`config.mk`:
```
export PLATFORM = asap7
export DESIGN_NAME = apb_master_if
export DESIGN_NICKNAME = d
export VERILOG_FILES = /design/src/rtl/apb_pkg.sv /design/src/rtl/apb_timeout_cnt.sv /design/src/rtl/apb_master_if.sv
export SDC_FILE = /design/constraint.sdc
export NUM_CORES = 1
export LEC_CHECK = 0
export ABC_AREA = 0
export BUFFER_PORTS_ARGS = -buffer_cell BUFx2_ASAP7_75t_R
export CAP_MARGIN = 10
export CORE_MARGIN = 1
export CORE_UTILIZATION = 55
export CORNER = TC
export DETAILED_ROUTE_END_ITERATION = 8
export PLACE_DENSITY = 0.9
export SLEW_MARGIN = 20
export SYNTH_ARGS = -nofsm -noshare
export SYNTH_HDL_FRONTEND = slang
export SYNTH_HIERARCHICAL = 1
export SYNTH_MINIMUM_KEEP_SIZE = 0
export SYNTH_SLANG_ARGS = --single-unit
```
`constraint.sdc`:
```
# times in ps, capacitances in fF
create_clock -name pclk_i -period 340 [get_ports pclk_i]
set_clock_uncertainty 10 [all_clocks]
set_input_delay 68 -clock pclk_i [delete_from_list [all_inputs] [get_ports pclk_i]]
set_output_delay 68 -clock pclk_i [all_outputs]
set_load 5 [all_outputs]
```
`src/rtl/apb_pkg.sv`:
```
// Shared definitions for the APB4 requester.
//   apb_state_e : requester FSM encoding (IDLE=0, SETUP=1, ACCESS=2, RESP=3)
//   apb_req_t   : latched command payload driven onto the APB bus
//   C_PPROT_*   : bit positions inside pprot
package apb_pkg;

  localparam int unsigned C_DATA_WIDTH = 32;
  localparam int unsigned C_STRB_WIDTH = C_DATA_WIDTH / 8;

  localparam int unsigned C_PPROT_PRIV   = 0;
  localparam int unsigned C_PPROT_NONSEC = 1;
  localparam int unsigned C_PPROT_INSTR  = 2;

  typedef enum logic [1:0] {
    ST_IDLE   = 2'd0,
    ST_SETUP  = 2'd1,
    ST_ACCESS = 2'd2,
    ST_RESP   = 2'd3
  } apb_state_e;

  typedef struct packed {
    logic                    write;
    logic [2:0]              prot;
    logic [C_STRB_WIDTH-1:0] strb;
    logic [C_DATA_WIDTH-1:0] wdata;
  } apb_req_t;

endpackage

```
`src/rtl/apb_timeout_cnt.sv`:
```
// ACCESS-phase watchdog for apb_master_if (used only with APB_MASTER_TIMEOUT_EN).
//   clk_i, rst_i : clock, synchronous active-high reset
//   clr_i        : hold count at zero (requester not in ACCESS)
//   inc_i        : one stalled ACCESS cycle (pready low)
//   last_o       : registered; current cycle is the G_TIMEOUT-th stalled cycle
module apb_timeout_cnt #(
  parameter int unsigned G_TIMEOUT = 256
) (
  input  logic clk_i,
  input  logic rst_i,
  input  logic clr_i,
  input  logic inc_i,
  output logic last_o
);

  localparam int unsigned C_CNT_W = $clog2(G_TIMEOUT + 1);

  logic [C_CNT_W-1:0] cnt_q, cnt_d;
  logic               last_q;

  // Next count: cleared outside ACCESS, advanced on each stalled cycle.
  always_comb begin
    cnt_d = cnt_q;
    if (clr_i) begin
      cnt_d = '0;
    end else if (inc_i) begin
      cnt_d = cnt_q + C_CNT_W'(1);
    end
  end

  // Flag precomputed one cycle early so expiry needs no compare in the top's path.
  always_ff @(posedge clk_i) begin
    if (rst_i) begin
      cnt_q  <= '0;
      last_q <= 1'b0;
    end else begin
      cnt_q  <= cnt_d;
      last_q <= (cnt_d == C_CNT_W'(G_TIMEOUT - 1));
    end
  end

  assign last_o = last_q;

endmodule

```
`src/rtl/apb_master_if.sv`:
```
// APB4 requester: single-beat client commands (valid/ready) become APB
// SETUP/ACCESS transfers; read data and error return on a valid/ready
// response channel. One transfer outstanding at a time.
// Optional macro APB_MASTER_TIMEOUT_EN: abort ACCESS after G_TIMEOUT stalled cycles.
//   pclk_i, preset_i       : clock, synchronous active-high reset
//   cmd_*                  : command channel (valid/ready, write, addr, wdata, strb, prot)
//   rsp_*                  : response channel (valid/ready, rdata, err)
//   p*_o                   : APB requester outputs (all registered)
//   pready_i, prdata_i, pslverr_i : APB completer inputs
module apb_master_if
  import apb_pkg::*;
#(
  parameter int unsigned G_APB_ADDR_WIDTH = 8,
  parameter int unsigned G_TIMEOUT        = 256
) (
  input  logic                        pclk_i,
  input  logic                        preset_i,
  input  logic                        cmd_valid_i,
  output logic                        cmd_ready_o,
  input  logic                        cmd_write_i,
  input  logic [G_APB_ADDR_WIDTH-1:0] cmd_addr_i,
  input  logic [C_DATA_WIDTH-1:0]     cmd_wdata_i,
  input  logic [C_STRB_WIDTH-1:0]     cmd_strb_i,
  input  logic [2:0]                  cmd_prot_i,
  output logic                        rsp_valid_o,
  input  logic                        rsp_ready_i,
  output logic [C_DATA_WIDTH-1:0]     rsp_rdata_o,
  output logic                        rsp_err_o,
  output logic [G_APB_ADDR_WIDTH-1:0] paddr_o,
  output logic [2:0]                  pprot_o,
  output logic                        psel_o,
  output logic                        penable_o,
  output logic                        pwrite_o,
  output logic [C_DATA_WIDTH-1:0]     pwdata_o,
  output logic [C_STRB_WIDTH-1:0]     pstrb_o,
  input  logic                        pready_i,
  input  logic [C_DATA_WIDTH-1:0]     prdata_i,
  input  logic                        pslverr_i
);

  apb_state_e                  state_q;
  apb_req_t                    req_q;
  logic [G_APB_ADDR_WIDTH-1:0] paddr_q;
  logic                        cmd_ready_q;
  logic                        psel_q;
  logic                        penable_q;
  logic                        rsp_valid_q;
  logic                        rsp_err_q;
  logic [C_DATA_WIDTH-1:0]     rsp_rdata_q;
  logic                        timeout_c;

`ifdef APB_MASTER_TIMEOUT_EN
  logic to_last;

  apb_timeout_cnt #(
    .G_TIMEOUT(G_TIMEOUT)
  ) u_timeout_cnt (
    .clk_i  (pclk_i),
    .rst_i  (preset_i),
    .clr_i  (state_q != ST_ACCESS),
    .inc_i  ((state_q == ST_ACCESS) && !pready_i),
    .last_o (to_last)
  );

  // A late pready on the expiry cycle still completes normally.
  assign timeout_c = (state_q == ST_ACCESS) && !pready_i && to_last;
`else
  localparam int unsigned C_UNUSED_TIMEOUT = G_TIMEOUT;
  assign timeout_c = 1'b0;
`endif

  // Requester FSM with registered bus and response outputs.
  always_ff @(posedge pclk_i) begin
    if (preset_i) begin
      state_q     <= ST_IDLE;
      req_q       <= '0;
      paddr_q     <= '0;
      cmd_ready_q <= 1'b0;
      psel_q      <= 1'b0;
      penable_q   <= 1'b0;
      rsp_valid_q <= 1'b0;
      rsp_err_q   <= 1'b0;
      rsp_rdata_q <= '0;
    end else begin
      case (state_q)
        ST_IDLE: begin
          cmd_ready_q <= 1'b1;
          if (cmd_valid_i && cmd_ready_q) begin
            paddr_q     <= cmd_addr_i;
            req_q.write <= cmd_write_i;
            req_q.prot  <= cmd_prot_i;
            req_q.wdata <= cmd_wdata_i;
            req_q.strb  <= cmd_write_i ? cmd_strb_i : '0;
            cmd_ready_q <= 1'b0;
            psel_q      <= 1'b1;
            state_q     <= ST_SETUP;
          end
        end
        ST_SETUP: begin
          penable_q <= 1'b1;
          state_q   <= ST_ACCESS;
        end
        ST_ACCESS: begin
          if (pready_i) begin
            rsp_rdata_q <= req_q.write ? '0 : prdata_i;
            rsp_err_q   <= pslverr_i;
            psel_q      <= 1'b0;
            penable_q   <= 1'b0;
            rsp_valid_q <= 1'b1;
            state_q     <= ST_RESP;
          end else if (timeout_c) begin
            rsp_rdata_q <= '0;
            rsp_err_q   <= 1'b1;
            psel_q      <= 1'b0;
            penable_q   <= 1'b0;
            rsp_valid_q <= 1'b1;
            state_q     <= ST_RESP;
          end
        end
        ST_RESP: begin
          if (rsp_ready_i) begin
            rsp_valid_q <= 1'b0;
            cmd_ready_q <= 1'b1;
            state_q     <= ST_IDLE;
          end
        end
        default: state_q <= ST_IDLE;
      endcase
    end
  end

  assign cmd_ready_o = cmd_ready_q;
  assign rsp_valid_o = rsp_valid_q;
  assign rsp_rdata_o = rsp_rdata_q;
  assign rsp_err_o   = rsp_err_q;
  assign paddr_o     = paddr_q;
  assign pprot_o     = req_q.prot;
  assign psel_o      = psel_q;
  assign penable_o   = penable_q;
  assign pwrite_o    = req_q.write;
  assign pwdata_o    = req_q.wdata;
  assign pstrb_o     = req_q.strb;

endmodule
```
==> metrics.txt <==
post-cts resize count 0; routed length on M4 223 um; 1st-iter DRT viols 162; Total GRT Usage 10.8%; # Post-CTS Setup Buffers 0; Worst-path clk slew 40 ps; Syn Area/Cell 0.123 um^2; worst-skew pair later-pin latency 66 ps; DRC errors left 0; largest fanout on the critical path 33; CTS tree done; Synth cell types 29; Critical-path top delay cell DFFHQNx1; RD Place Congestion 0.568; Fin. Hold Viols 0; asr flop ratio synth 0%; Core Area 106 um^2; CTS Buf Count 9; CP Buf/Inv Count 3; top_reg_cell synth DFFHQNx1; row cnt 38; Worst-Margin Slew 150 ps; Cell Area, Synth 59.7 um^2; Critical Path Stages 3; post-synthesis xor/xnor area fraction 0%; VDD IR max 0.00379 V; Lkg Pwr 67.6 nW; M3 wire len 611 um; antenna-violating nets left 0; Max clock buf depth 2; via-per-instance ratio 7.12; first-pass GRT wire length 2190 um; #FFs+latches synth 87; Compound-Gate Fraction of Synth Area 16.8%; vias in the first global route 4821; drt first pass iters 3; commonest non-fill, non-tap cell in the layout BUFx2; FF-to-FF path depth 4; multi-input logic area 25.9 um^2; pin count of the biggest net entering global routing 50; largest family of logic cells by synthesized area simple AND/OR/NAND/NOR gates; total clock sinks 87; worst reg2reg setup slack 71 ps; post-route minimum period 303 ps; GR Overflow Total 0; share of layout cells above drive strength 1 47.3%; Cells after Synth 484; Fmax 3300 MHz; status finished clean; wl on M2 459 um; Root Buffer BUFx2; sequential cell area 25.4 um^2; Antenna Cells 0; # IOs 171; Setup TNS 0 ps; Port Buffers 170; WP data arrival 225 ps; Post-Route WL 1390 um; HP Class in -> reg; Post-Syn Nets 570; Final #Nets 712; H-Tree Depth 3; Final HPWL DP 985 um; RSZ-0062 raised after global routing false; crit share post-route 89.2%; Critical Path, Cell by Cell BUFx3 -> INVx1 -> BUFx2; Crit path max-delay family buffers and inverters; starting density of the core 56.1%; Largest stage delay, worst path 58 ps; CP startpoint kind flop; vias post-DR 5029; DIE WIDTH 12.4 um; Slew headroom 53.1%; Slew Limit Fails 0; final core utilization 68.2%; post-synthesis sequential area ratio 42.5%; Area Overhead vs Synth 21.5%; Setup violations, final 0; Max Cap Violations 0; Warnings, synthesis 32; wire per inst 1.97 um; die area 154 um^2; pwr dens 9490 nW/um^2; CP required 262 ps; CTS Hold Bufs 0; final-layout fill cell count 554; simple-gate portion of the synthesized area 26.6%; Critical Path End Type output port; adder-cell share of the synthesized area 0%; die height 12.4 um; WHS Path Cells 4; worst setup path class reg -> out; commonest non-fill, non-tap cells in the layout 179 x BUFx2, 87 x INVx1, 87 x DFFHQNx1
-- through the flow --
step / setup slack (ps) / instances / total power [mW] / instance area [um^2] / hold WS, ps
2_1_floorplan: 113 / 484 / 0.502 / 59.7 / 57.0
3_3_place_gp: 75.0 / 691 / 0.543 / 71.2 / 58.4
4_1_cts: 32.1 / 706 / 0.690 / 72.5 / 21.2
3_5_place_dp: 72.2 / 691 / 0.545 / 71.2 / 58.5
6_report: 36.8 / 706 / 0.689 / 72.5 / 24.2
5_1_grt: 21.4 / 706 / 0.708 / 72.5 / 16.2
-- state kept, by name (all words and copies together) (netlist names), 2 cells and up --
name,flops
pprot_o,3
paddr_o,8
state_q,2
rsp_rdata_o,32
pstrb_o,4
pwdata_o,32
-- kinds of logic (layout without fill, tap and decap cells) --
| family | count (synthesis) | in the layout |
|---|---|---|
| DFF | 87 | 87 |
| buffers and inverters | 143 | 289 |
| AOI/OAI and AO/OA | 93 | 93 |
| and+or+nand+nor | 161 | 161 |
-- metal layers --
metal  vias up  track usage, %  share of wire [%]
M3         444            19.3                 44
M2        2530            23.4                 33
M1        1944               -                  -
M7           -               0                  0
M6           0               0                  0
M4         111            5.63                 16
M5           0            5.44                7.1
-- worst paths after layout --
kind,startpoint,to
min reg2reg,pstrb_o[2],pstrb_o[2]
min,cmd_strb_i[2],pstrb_o[2]
max reg2reg,state_q[1],pwdata_o[19]
max,pwrite_o,pwrite_o
-- worst reg2reg max path, delay by kind of cell, from the launching register on --
family,cells,stage delay (ps)
flip-flops,1,81
buffers and inverters,2,76
AND/OR/NAND/NOR,1,65
AO/OA/AOI/OAI,1,36
-- area by class of cell --
cell class,count,share of cell area (%)
clock inverter,2,0.201
inverter,91,5.59
multi-input combinational,254,35.7
timing repair buffer,183,18.8
sequential,87,35.0
clock buffer,13,1.67
tap,76,3.06
-- cells in the mapped netlist (2+ instances only) --
cell | instances | share of area [%]
OR3x1 | 2 | 0.29
BUFx6f | 2 | 0.49
NAND2x1 | 4 | 0.59
BUFx4f | 3 | 0.59
AND2x2 | 32 | 4.7
OR5x1 | 4 | 0.78
BUFx2 | 36 | 4.4
BUFx3 | 10 | 1.5
OA211x2 | 46 | 9.0
INVx2 | 3 | 0.29
NOR2x1 | 34 | 5.0
DFFHQNx1 | 87 | 42
AO21x1 | 29 | 4.2
OR2x2 | 5 | 0.73
OAI21x1 | 4 | 0.78
AO21x2 | 6 | 1.0
OR4x1 | 44 | 7.5
AND5x1 | 33 | 6.4
OA21x2 | 4 | 0.68
INVx1 | 87 | 6.4
-- power by group --
| part | leakage [nW] | total (mW) | internal [mW] | switching (mW) |
|---|---|---|---|---|
| Clock | 1.48 | 0.156 | 0.0572 | 0.0992 |
| Sequential | 19.3 | 0.344 | 0.335 | 0.00906 |
| Combinational | 46.8 | 0.188 | 0.0768 | 0.111 |
| Total | 67.6 | 0.689 | 0.469 | 0.220 |
Note: power is estimated with default switching activity, not from simulation.
